**src/rtl/cmp_arb_pkg.sv**
```systemverilog
// Shared types for the comparator arbiter: FSM states, the result flag bundle
// and the reset value of the round-robin pointer.
package cmp_arb_pkg;

  typedef enum logic [1:0] {
    IDLE = 2'd0,
    CMP  = 2'd1,
    ACK  = 2'd2
  } state_t;

  typedef struct packed {
    logic gt;
    logic eq;
    logic lt;
  } flags_t;

  // Pointer starts at the last requester so requester 0 wins first after reset
  function automatic int lastIdReset(input int nreq);
    return nreq - 1;
  endfunction

endpackage

```
**src/rtl/cmp_arbiter_magnitude_cmp.sv**
```systemverilog
// Purely combinational W-bit magnitude comparator producing one-hot gt/eq/lt.
// Defining CMP_ARB_SIGNED_EN compares the operands as two's complement.
module magnitude_cmp
  import cmp_arb_pkg::*;
#(
  parameter int W = 4
) (
  input  logic [W-1:0] i_a,
  input  logic [W-1:0] i_b,
  output flags_t       o_flags
);

  always_comb begin
    o_flags = '0;
`ifdef CMP_ARB_SIGNED_EN
    if ($signed(i_a) > $signed(i_b))
      o_flags.gt = 1'b1;
    else if (i_a == i_b)
      o_flags.eq = 1'b1;
    else
      o_flags.lt = 1'b1;
`else
    if (i_a > i_b)
      o_flags.gt = 1'b1;
    else if (i_a == i_b)
      o_flags.eq = 1'b1;
    else
      o_flags.lt = 1'b1;
`endif
  end

endmodule

```
**src/rtl/cmp_arbiter.sv**
```systemverilog
// Round-robin arbiter sharing one magnitude comparator among NREQ requesters:
// grant in IDLE, compare in CMP, one-cycle ack in ACK. Signedness via CMP_ARB_SIGNED_EN.
module cmp_arbiter
  import cmp_arb_pkg::*;
#(
  parameter int NREQ = 4,
  parameter int W    = 4
) (
  input  logic                     clk,
  input  logic                     rst_n,
  input  logic [NREQ-1:0]          req,
  input  logic [NREQ*W-1:0]        a_in,
  input  logic [NREQ*W-1:0]        b_in,
  output logic [NREQ-1:0]          ack,
  output logic                     a_g_b,
  output logic                     a_e_b,
  output logic                     a_l_b,
  output logic [$clog2(NREQ)-1:0]  resp_id,
  output logic                     busy,
  output logic [7:0]               done_cnt
);

  localparam int IDW = $clog2(NREQ);
  localparam logic [IDW-1:0] LAST_ID_RST = IDW'(lastIdReset(NREQ));

  state_t         r_state;
  state_t         w_nextState;
  logic [W-1:0]   r_opA;
  logic [W-1:0]   r_opB;
  logic [IDW-1:0] r_respId;
  logic [IDW-1:0] r_lastId;
  logic [IDW-1:0] w_winner;
  logic [W-1:0]   w_selA;
  logic [W-1:0]   w_selB;
  flags_t         r_flags;
  flags_t         w_cmpFlags;
  flags_t         w_outFlags;
  logic [7:0]     r_doneCnt;
  logic           w_anyReq;

  // Scan from farthest to nearest after last, so the nearest requester wins
  function automatic logic [IDW-1:0] rrPick(input logic [NREQ-1:0] reqs,
                                            input logic [IDW-1:0]  last);
    logic [IDW-1:0] pick;
    int             idx;
    pick = last;
    for (int k = NREQ; k >= 1; k--) begin
      idx = (int'(last) + k) % NREQ;
      if (reqs[idx])
        pick = IDW'(idx);
    end
    return pick;
  endfunction

  assign w_anyReq = |req;
  assign w_winner = rrPick(req, r_lastId);

  always_comb begin
    w_selA = '0;
    w_selB = '0;
    for (int i = 0; i < NREQ; i++) begin
      if (w_winner == IDW'(i)) begin
        w_selA = a_in[i*W +: W];
        w_selB = b_in[i*W +: W];
      end
    end
  end

  magnitude_cmp #(.W(W)) u_cmp (
    .i_a     (r_opA),
    .i_b     (r_opB),
    .o_flags (w_cmpFlags)
  );

  always_ff @(posedge clk) begin
    if (!rst_n)
      r_state <= IDLE;
    else
      r_state <= w_nextState;
  end

  always_comb begin
    w_nextState = r_state;
    ack         = '0;
    w_outFlags  = '0;
    case (r_state)
      IDLE: if (w_anyReq) w_nextState = CMP;
      CMP:  w_nextState = ACK;
      ACK: begin
        w_nextState   = IDLE;
        ack[r_respId] = 1'b1;
        w_outFlags    = r_flags;
      end
      default: w_nextState = IDLE;
    endcase
  end

  // Operand capture happens only on the grant cycle; later operand changes are ignored
  always_ff @(posedge clk) begin
    if (!rst_n) begin
      r_opA     <= '0;
      r_opB     <= '0;
      r_respId  <= '0;
      r_lastId  <= LAST_ID_RST;
      r_flags   <= '0;
      r_doneCnt <= '0;
    end else begin
      case (r_state)
        IDLE: begin
          if (w_anyReq) begin
            r_opA    <= w_selA;
            r_opB    <= w_selB;
            r_respId <= w_winner;
          end
        end
        CMP: r_flags <= w_cmpFlags;
        ACK: begin
          r_lastId  <= r_respId;
          r_doneCnt <= r_doneCnt + 8'd1;
        end
        default: ;
      endcase
    end
  end

  assign a_g_b    = w_outFlags.gt;
  assign a_e_b    = w_outFlags.eq;
  assign a_l_b    = w_outFlags.lt;
  assign resp_id  = r_respId;
  assign busy     = (r_state != IDLE);
  assign done_cnt = r_doneCnt;

endmodule

```
**config.mk**
```make
export PLATFORM = asap7
export DESIGN_NAME = cmp_arbiter
export DESIGN_NICKNAME = d
export VERILOG_FILES = /design/src/rtl/cmp_arb_pkg.sv /design/src/rtl/cmp_arbiter_magnitude_cmp.sv /design/src/rtl/cmp_arbiter.sv
export SDC_FILE = /design/constraint.sdc
export NUM_CORES = 1
export LEC_CHECK = 0
export BUFFER_PORTS_ARGS = -buffer_cell BUFx3_ASAP7_75t_R
export CAP_MARGIN = 0
export CORE_UTILIZATION = 25
export CORNER = BC
export DETAILED_ROUTE_END_ITERATION = 8
export PLACE_DENSITY = 0.47
export SLEW_MARGIN = 15
export SYNTH_ARGS = -nofsm -noshare
export SYNTH_HDL_FRONTEND = slang
export SYNTH_HIERARCHICAL = 1
export SYNTH_MINIMUM_KEEP_SIZE = 0
export SYNTH_SLANG_ARGS = --single-unit
export TNS_END_PERCENT = 10
```
**constraint.sdc**
```tcl
# times in ps, capacitances in fF
create_clock -name clk -period 220 [get_ports clk]
set_input_delay 33 -clock clk [delete_from_list [all_inputs] [get_ports clk]]
set_output_delay 33 -clock clk [all_outputs]
set_load 2 [all_outputs]
```
== Word-level counts from Yosys, hierarchy flattened ==
Cells that the tools add are included.

* Add/subtract/negate cells: 5
* $lt $le $gt $ge: 7
* Eq/ne operators: 7
* Mux-type cells: 34
* Bitwise gates (word level): 4
* Reductions and logical operators: 10

{| class="wikitable"
|+ Operators with widths
! cell !! number
|-
| 4-bit 2-to-1 mux || 9
|-
| 3-bit by 4-bit < comparator with 1-bit output (second input constant) || 4
|-
| 1-bit 2-to-1 mux || 12
|-
| 2-bit 2-to-1 mux || 6
|-
| 8-bit by 1-bit adder with 8-bit output (second input constant) || 1
|-
| 1-bit binary-select mux with 2-bit select || 4
|-
| 2-bit OR reduction || 4
|-
| 2-bit == test (second input constant) || 3
|-
| 2-bit by 1-bit adder with 2-bit output (second input constant) || 2
|-
| 2-bit adder (second input constant) || 2
|-
| 1-bit AND (first input constant) || 4
|-
| 2-bit by 1-bit == test with 1-bit output (second input constant) || 2
|-
| 4-bit == test || 1
|-
| 4-bit greater-than comparator || 1
|-
| 2-bit zero test || 2
|-
| 2-bit case mux with 2 select lines || 1
|-
| 4-bit OR reduction || 1
|-
| 2-bit by 3-bit < comparator with 1-bit output (second input constant) || 1
|-
| 3-bit 2-to-1 mux || 1
|-
| 1-bit demux with 2-bit select || 1
|-
| 2-bit by 1-bit greater-or-equal comparator with 1-bit output (second input constant) || 1
|-
| 2-bit inequality test (second input constant) || 1
|-
| 2-bit AND reduction || 1
|-
| 2-bit nonzero test || 1
|-
| 1-bit logical AND || 1
|}

* Flip-flop bits (word level): 25
* Input port bits: 38
* Output and inout bits: 18
* Logic and storage cells: 76

== Depth between registers and ports, before layout ==
Gate-level depths: netlist of run 1.

* Word-level depth: 15
* Mapped depth: 8

== By module ==
Netlist of run 1, hierarchy kept.

{| class="wikitable"
|+ Modules (own cells, without submodules)
! module !! instances !! cells an instance !! area each (um2) !! sequential area each (um2)
|-
| cmp_arbiter || 1 || 175 || 21.185 || 7.290
|-
| magnitude_cmp || 1 || 18 || 1.925 || 0.000
|}

== Least setup slack after synthesis of run 1 ==
Ideal clock, no wire load.

* Path type: register -> register
* Start: register r_state[0]
* End: register r_doneCnt[7], in the netlist done_cnt[7]
* Library setup time: 14.9 ps
* Data arrival time: 181.6 ps
* Data required time: 205.1 ps
* Slack: 23.4 ps
* Stages on the path, launching flop included: 8
* Buffers on the path: 1
* Period minus slack after synthesis: 196.6 ps
* Cell sequence: DFFHQNx1 BUFx6f INVx2 OR4x1 OR3x2 OR4x1 XNOR2x1 AND2x4

* Cells in the longest elaborated chain, start to end: 1

{| class="wikitable"
|+ Ends and longest elaborated chain
! what !! RTL line !! text
|-
| from (decl) || cmp_arbiter.sv:26 || <nowiki>state_t r_state;</nowiki>
|-
| from (signal assigned) || cmp_arbiter.sv:79 || <nowiki>r_state <= w_nextState;</nowiki>
|-
| 2-bit == test || cmp_arbiter.sv:108 || <nowiki>case (r_state)</nowiki>
|-
| to (signal assigned) || cmp_arbiter.sv:119 || <nowiki>r_doneCnt <= r_doneCnt + 8'd1;</nowiki>
|-
| to (decl) || cmp_arbiter.sv:38 || <nowiki>logic [7:0] r_doneCnt;</nowiki>
|}

No other way between the ends.
A chain may end at the register's enable or synchronous reset.

== Worst setup path in the final report of run 1 ==
* Start: register r_state[1]
* End: output ack[3]

* Cells in the longest elaborated chain, start to end: 2

{| class="wikitable"
|+ Ends and longest elaborated chain
! what !! RTL line !! text
|-
| 2-bit == test || cmp_arbiter.sv:86 || <nowiki>case (r_state)</nowiki>
|-
| 4-bit 2-to-1 mux || cmp_arbiter.sv:86 ||
|-
| to (decl) || cmp_arbiter.sv:14 || <nowiki>output logic [NREQ-1:0] ack,</nowiki>
|}

No other way between the ends.

==> results of run 1 <==
-- worst max-delay path, delay by kind of cell (launching register included) --
family	cells	cell delay [ps]
buffers and inverters	4	57
flip-flops	1	42
AND/OR/NAND/NOR	2	37
-- registers in the layout, summed over array words and instances, names as in the netlist --
register	flops
r_flags	3
done_cnt	8
resp_id	2
r_lastId	2
r_opA	4
r_state	2
r_opB	4
-- timing repair --
action | in CTS | in global routing
hold endpoints to repair | 0 | 0
gates resized for setup | 0 | 1
endpoints found under the setup margin | 0 | 1
hold buffers | 0 | 0
-- synthesized netlist by cell type, drive strengths merged --
cell type and n:
INV 30, DFFHQN 25, NAND2 19, AND3 17, OA211 14, AND2 13, AO21 10, BUF 10
OR3 9, AO221 8, OA21 6, XNOR2 6, AO22 5, NOR2 4, AOI21 3, MAJ 3
OR2 3, OR4 3, NAND3 2, AND4 1, NOR3 1, OAI21 1
-- path summary, 6_finish.rpt --
path / endpoint
setup reg to reg: r_opB[3]
hold / removal: r_lastId[0]
setup / recovery: ack[3]
hold reg to reg: r_state[1]
-- routing by layer --
| metal | part of all wire | track usage |
|---|---|---|
| M5 | 0.053 | 0.0196 |
| M4 | 0.073 | 0.0168 |
| M3 | 0.44 | 0.0821 |
| M6 | 0 | 0 |
| M7 | 0 | 0 |
| M2 | 0.43 | 0.101 |
-- final cells by class --
type | instances | area (um^2) | share of cell area
Inverter | 30 | 1.34 | 0.0451
Multi-Input combinational cell | 128 | 13.6 | 0.458
Sequential cell | 25 | 7.29 | 0.245
Clock buffer | 4 | 0.292 | 0.00980
Timing Repair Buffer | 59 | 5.16 | 0.174
Tap cell | 70 | 2.04 | 0.0686
-- stage by stage --
stage	instances	setup WS [ps]	util	power (uW)	cell area (um^2)
3_3_place_gp	312	13.2	0.325	394	29.4
5_1_grt	316	3.51	0.329	481	29.7
2_1_floorplan	193	23.4	-	356	23.1
4_1_cts	316	5.73	0.329	467	29.7
6_report	316	13.1	0.329	463	29.7
3_5_place_dp	312	12.2	0.325	393	29.4
-- cells by family (layout without fill, tap and decap cells) --
kind of cell,Yosys count,count (layout),share of synthesized area
AO/OA/AOI/OAI,47,47,0.235
XOR/XNOR,6,6,0.0435
adder cells (fa/ha/maj),3,3,0.0170
buffers and inverters,40,93,0.0978
flip-flops,25,25,0.315
AND/OR/NAND/NOR,72,72,0.291
-- power by group --
part,internal (uW),switching [uW]
Clock,24.5,51.8
Sequential,194,12.0
Combinational,100,79.6
==> qor.yml, run 1 <==
synth_seq_area_share: 0.315
nNetsFinal: 285
routedWlPerCell_um: 1.55
postCtsSetupBuffers: 0
hp-class: "in2reg"
syn_to_final_growth_pct: 28.7
setup_viol: 0
m4_wirelength_um: 36
syn-num-nets: 231
ys_types: 30
gp_congestion: 0.507
fin_skew_ps: 2.77
viasPerCell: 5.67
synth.largest_area_cell: "DFFHQNx1"
fmax_mhz: 4830
worstHoldPathCells: 2
r2r-start: "r_lastId[1]"
ir_worst_vdd_v: 0.00327
crit_chain: "BUFx3 > INVx1 > NAND2x2 > OR3x1 > INVx1 > BUFx3"
outcome: "complete, no violations"
grt_max_degree: 27
vias: 1793
fin_tns_setup_ps: 0
layout_common_cells: "BUFx3 (59), INVx1 (28), DFFHQNx1 (25)"
ctsLongestPathBuffers: 2
synth_top_cell_area_share: 0.315
power.density_mw_per_mm2: 15600
tightest_slew_ps: 55.6
startpoint_type: "flop"
synth.ff_latch_count: 25
worstSetupPathType: "reg2out"
coreArea_um2: 90.3
drc: 0
synth.avg_cell_area_um2: 0.120
antenna_cells: 0
ant_nets: 0
drive_gt1_frac: 0.455
clock-sinks: 25
r2r_setup_slack_ps: 16
hp-start: "rst_n"
gr-usage-all-layers: 0.0446
wl_m2_um: 212
drv_slew: 0
synth.area.top_cells: "DFFHQNx1 (32%), NAND2x1 (7.2%), OA211x2 (7.1%), AND3x1 (6.4%), INVx1 (5.3%)"
slew_headroom: 0.826
final_hold_viol_count: 0
gr-total-overflow: 0
rows: 35
arrival_ps: 174
crit_fanout: 6
netlist_instances: 193
wl_m3_um: 215
endpoint_kind: "output port"
root_buffer: "BUFx2"
drt_iter0_markers: 72
critPathSlowestCell: "DFFHQNx1"
port_buffers: 55
clk_latency_ps: 36
rsz0062_at_grt: "false"
dieArea_um2: 135
die_h_um: 11.6
numCtsBuffers: 3
drt_pass1_iterations: 4
grt_pass1_vias: 1762
die_width_um: 11.6
h-tree-depth: 1
fill_cells: 469
crit_required_ps: 187
fin_crit_ps: 207
wl_um: 490
maxCapViolCount: 0
slowest_delay_ps: 42
crit_start: "r_state[1]"
start_util: 0.256
io_pins: 56
layout_commonest_cell: "BUFx3"
hold_ws_ps: 18.7
yosysWarnings: 33
p_leak_uw: 0.0193
period_share: 0.941
grt_first_pass_wirelength_um: 799
synth_area_um2: 23.1
clk_pin_slew_ps: 30
rr_worst_depth: 6
cts_tree: "built"
dp_hpwl_um: 401
(Power assumes the default switching activity.)
==> inputs of run 2 (changes only) <==
--- a/config.mk
+++ b/config.mk
@@ -7,10 +7,11 @@
 export LEC_CHECK = 0
 export BUFFER_PORTS_ARGS = -buffer_cell BUFx3_ASAP7_75t_R
 export CAP_MARGIN = 0
-export CORE_UTILIZATION = 25
+export CORE_UTILIZATION = 50
 export CORNER = BC
 export DETAILED_ROUTE_END_ITERATION = 8
-export PLACE_DENSITY = 0.47
+export PLACE_DENSITY = 0.8
+export REMOVE_ABC_BUFFERS = 1
 export SLEW_MARGIN = 15
 export SYNTH_ARGS = -nofsm -noshare
 export SYNTH_HDL_FRONTEND = slang
==> qor.yml, run 2 (same netlist as run 1, synthesis figures left out) <==
crit_end: "ack[3]"
ctsLongestPathBuffers: 2
endpoint_kind: "output port"
grt_max_degree: 27
rows: 24
slew_headroom: 0.830
layout_common_cells: "BUFx3 (59), INVx1 (28), DFFHQNx1 (25)"
drc: 0
routedWlPerCell_um: 1.50
dieArea_um2: 77.4
dp_cells: 290
fin_skew_ps: 4.09
grt_first_pass_wirelength_um: 734
final_hold_viol_count: 0
cts_hold_buf: 0
place_area_um2: 28.8
drt_iter0_markers: 31
fin_cells: 294
fill_cells: 258
hold_ws_ps: 11.4
stdcell_area_um2: 29.5
reg2reg_to: "r_opB[1]"
crit_start: "r_state[1]"
startpoint_type: "flop"
r2r-start: "r_lastId[1]"
wl_m2_um: 159
m4_wirelength_um: 47
antenna_cells: 0
ir_worst_vdd_v: 0.00368
tightest_slew_ps: 54.5
nNetsFinal: 285
die_h_um: 8.80
fmax_mhz: 4770
syn_to_final_growth_pct: 27.5
cts_tree: "built"
period_share: 0.952
rr_worst_depth: 6
clk_pin_slew_ps: 35
gr-total-overflow: 0
numCtsBuffers: 3
hp-class: "in2reg"
worstSetupPathType: "reg2out"
root_buffer: "BUFx2"
cts_resized: 0
power.density_mw_per_mm2: 17700
arrival_ps: 177
clock-sinks: 25
grt_pass1_vias: 1777
drt_pass1_iterations: 4
vias: 1826
crit_required_ps: 187
outcome: "complete, no violations"
wl_m3_um: 204
postCtsSetupBuffers: 0
coreArea_um2: 43.7
fin_tns_setup_ps: 0
fin_crit_ps: 210
layout_commonest_cell: "BUFx3"
dp_hpwl_um: 368
clk_latency_ps: 39
largest_reg_flops: 8
crit_fanout: 6
wl_um: 441
drive_gt1_frac: 0.455
port_buffers: 55
io_pins: 56
setup_viol: 0
gp_congestion: 0.509
drv_slew: 0
ant_nets: 0
maxCapViolCount: 0
rsz0062_at_grt: "false"
viasPerCell: 6.21
start_util: 0.528
h-tree-depth: 1
gr-usage-all-layers: 0.0722
die_width_um: 8.80
r2r_setup_slack_ps: 14
p_leak_uw: 0.0197
run 2: critical path, cell delays in order (launching register included):
cell and delay (ps):
DFFHQNx1 43, BUFx3 20, INVx1 17, NAND2x2 14, OR3x1 23, INVx1 7
BUFx3 13
run 2: final cells by class:
cell class              count  area (um^2)  share of cell area
clock buffers               4        0.656              0.0223
inverters                  30         1.34              0.0455
multi-input cells         128         13.6               0.462
flip-flops and latches     25         7.29               0.247
well taps                  48         1.40              0.0475
repair buffers             59         5.16               0.175
run 2: worst min path at each step:
stage               slack, ps  cells past startpoint  startpoint           to
finish                     11                      2       rst_n  r_lastId[1]
detailed placement         47                      2  r_state[0]   r_state[1]
global placement           47                      2  r_state[0]   r_state[1]
floorplan                  29                      1       rst_n  r_lastId[0]
CTS                        12                      2       rst_n  r_lastId[1]
global route               12                      2       rst_n  r_lastId[1]
run 2: report_power, final:
group	switching [uW]	leakage (uW)	internal (uW)
Clock	58.0	0.000587	79.4
Sequential	11.7	0.00399	195
Combinational	78.5	0.0151	100
Total	148	0.0197	374
run 2: layer usage:
| metal | vias to the layer above | global-route usage | share of wire |
|---|---|---|---|
| M7 | - | 0 | 0 |
| M6 | 0 | 0 | 0 |
| M5 | 0 | 0.0393 | 0.068 |
| M4 | 29 | 0.0263 | 0.11 |
| M3 | 117 | 0.141 | 0.46 |
| M2 | 918 | 0.146 | 0.36 |
| M1 | 762 | - | - |
run 2: metrics by stage:
step / power (uW) / setup slack, ps / util
3_3_place_gp: 390 / 16.9 / 0.657
3_5_place_dp: 391 / 13.0 / 0.657
6_report: 522 / 10.5 / 0.674
5_1_grt: 536 / 2.05 / 0.674
4_1_cts: 523 / 4.73 / 0.672
2_1_floorplan: 347 / 16.2 / -
==> inputs of run 3 (changes only) <==
--- a/config.mk
+++ b/config.mk
@@ -9,6 +9,7 @@
 export CAP_MARGIN = 0
 export CORE_UTILIZATION = 50
 export CORNER = BC
+export CTS_BUF_LIST = BUFx4_ASAP7_75t_R
 export DETAILED_ROUTE_END_ITERATION = 8
 export PLACE_DENSITY = 0.8
 export REMOVE_ABC_BUFFERS = 1
==> qor.yml, run 3 (same netlist as run 1, synthesis figures left out) <==
hp-class: "in2reg"
die_h_um: 8.80
start_util: 0.528
gp_congestion: 0.509
rows: 24
drive_gt1_frac: 0.455
syn_to_final_growth_pct: 26.4
vias: 1826
io_pins: 56
port_buffers: 55
post-place-ws_ps: 13.0
fin_ws_ps: 9.88
clk_pin_slew_ps: 22
clock-sinks: 25
antenna_cells: 0
period_share: 0.955
layout_commonest_cell: "BUFx3"
ctsLongestPathBuffers: 2
cts_tree: "built"
setup_viol: 0
wl_um: 435
grt_max_degree: 27
endpoint_kind: "output port"
cts_hold_buf: 0
crit_required_ps: 187
layout_common_cells: "BUFx3 (59), INVx1 (28), DFFHQNx1 (25)"
startpoint_type: "flop"
routedWlPerCell_um: 1.48
viasPerCell: 6.21
outcome: "complete, no violations"
p_leak_uw: 0.0194
power.density_mw_per_mm2: 16400
numCtsBuffers: 3
clk_latency_ps: 41
crit_fanout: 5
maxCapViolCount: 0
fin_skew_ps: 2.61
h-tree-depth: 1
grt_pass1_vias: 1771
drt_iter0_markers: 30
power_uw: 479
grt_first_pass_wirelength_um: 729
gr-usage-all-layers: 0.0711
ant_nets: 0
root_buffer: "BUFx4"
fill_cells: 256
coreArea_um2: 43.7
worstSetupPathType: "reg2out"
dp_hpwl_um: 368
rsz0062_at_grt: "false"
drc: 0
largest_reg_flops: 8
dieArea_um2: 77.4
drt_pass1_iterations: 3
nNetsFinal: 285
gr-total-overflow: 0
drv_slew: 0
fmax_mhz: 4760
final_hold_viol_count: 0
fin_tns_setup_ps: 0
fin_crit_ps: 210
slew_headroom: 0.830
ir_worst_vdd_v: 0.00500
die_width_um: 8.80
tightest_slew_ps: 54.5
arrival_ps: 177
postCtsSetupBuffers: 0
==> run 3: changes by cell type in the layout (fill, tap and decap cells not counted), sizes merged <==
cell	delta
BUF	-1
INV	+1
==> run 3: layout make-up <==
class                   count  area [um^2]  area share
inverters                  30         1.34      0.0459
clock inverters             1       0.0875     0.00300
repair buffers             59         5.16       0.177
well taps                  48         1.40      0.0479
clock buffers               3        0.306      0.0105
flip-flops and latches     25         7.29       0.250
multi-input cells         128         13.6       0.466
==> run 3: worst paths after layout <==
kind	cells after the start	end	slack, ps	start
worst max-delay path	5	ack[2]	10	r_state[1]
worst min-delay path	2	r_lastId[1]	10	rst_n
worst max register to register	6	r_opB[1]	16	r_lastId[1]
worst min register to register	2	r_state[1]	47	r_state[0]
==> run 3: metrics by stage <==
stage | hold slack [ps] | instance area, um^2 | std cells | util
after floorplan | 28.7 | 22.2 | 183 | -
after detailed placement | 47.0 | 28.8 | 290 | 0.657
after CTS | 10.5 | 29.1 | 294 | 0.666
final | 9.54 | 29.2 | 294 | 0.668
after global routing | 11.9 | 29.2 | 294 | 0.668
after global placement | 46.7 | 28.8 | 290 | 0.657
==> run 3: timing repair <==
item | CTS | global route
hold endpoints to repair | 0 | 0
setup endpoints to repair | 0 | 1
resized for setup | 0 | 1
==> run 3: critical path, cell delays in order (launching register included) <==
cell,delay [ps]
DFFHQNx1,41
BUFx3,20
INVx1,17
AND3x1,27
AND2x2,17
BUFx3,13
==> run 3: power breakdown <==
group | internal (uW) | switching [uW]
clock network | 36.0 | 57.9
logic | 100 | 78.4
registers | 194 | 11.7
total | 330 | 148
==> run 3: metal layers <==
metal | up-vias | GRT usage | routed length (um)
M1 | 763 | - | -
M2 | 925 | 0.146 | 162
M3 | 109 | 0.139 | 199
M4 | 29 | 0.0247 | 43
M5 | 0 | 0.0376 | 30
M6 | 0 | 0 | 0
M7 | - | 0 | 0
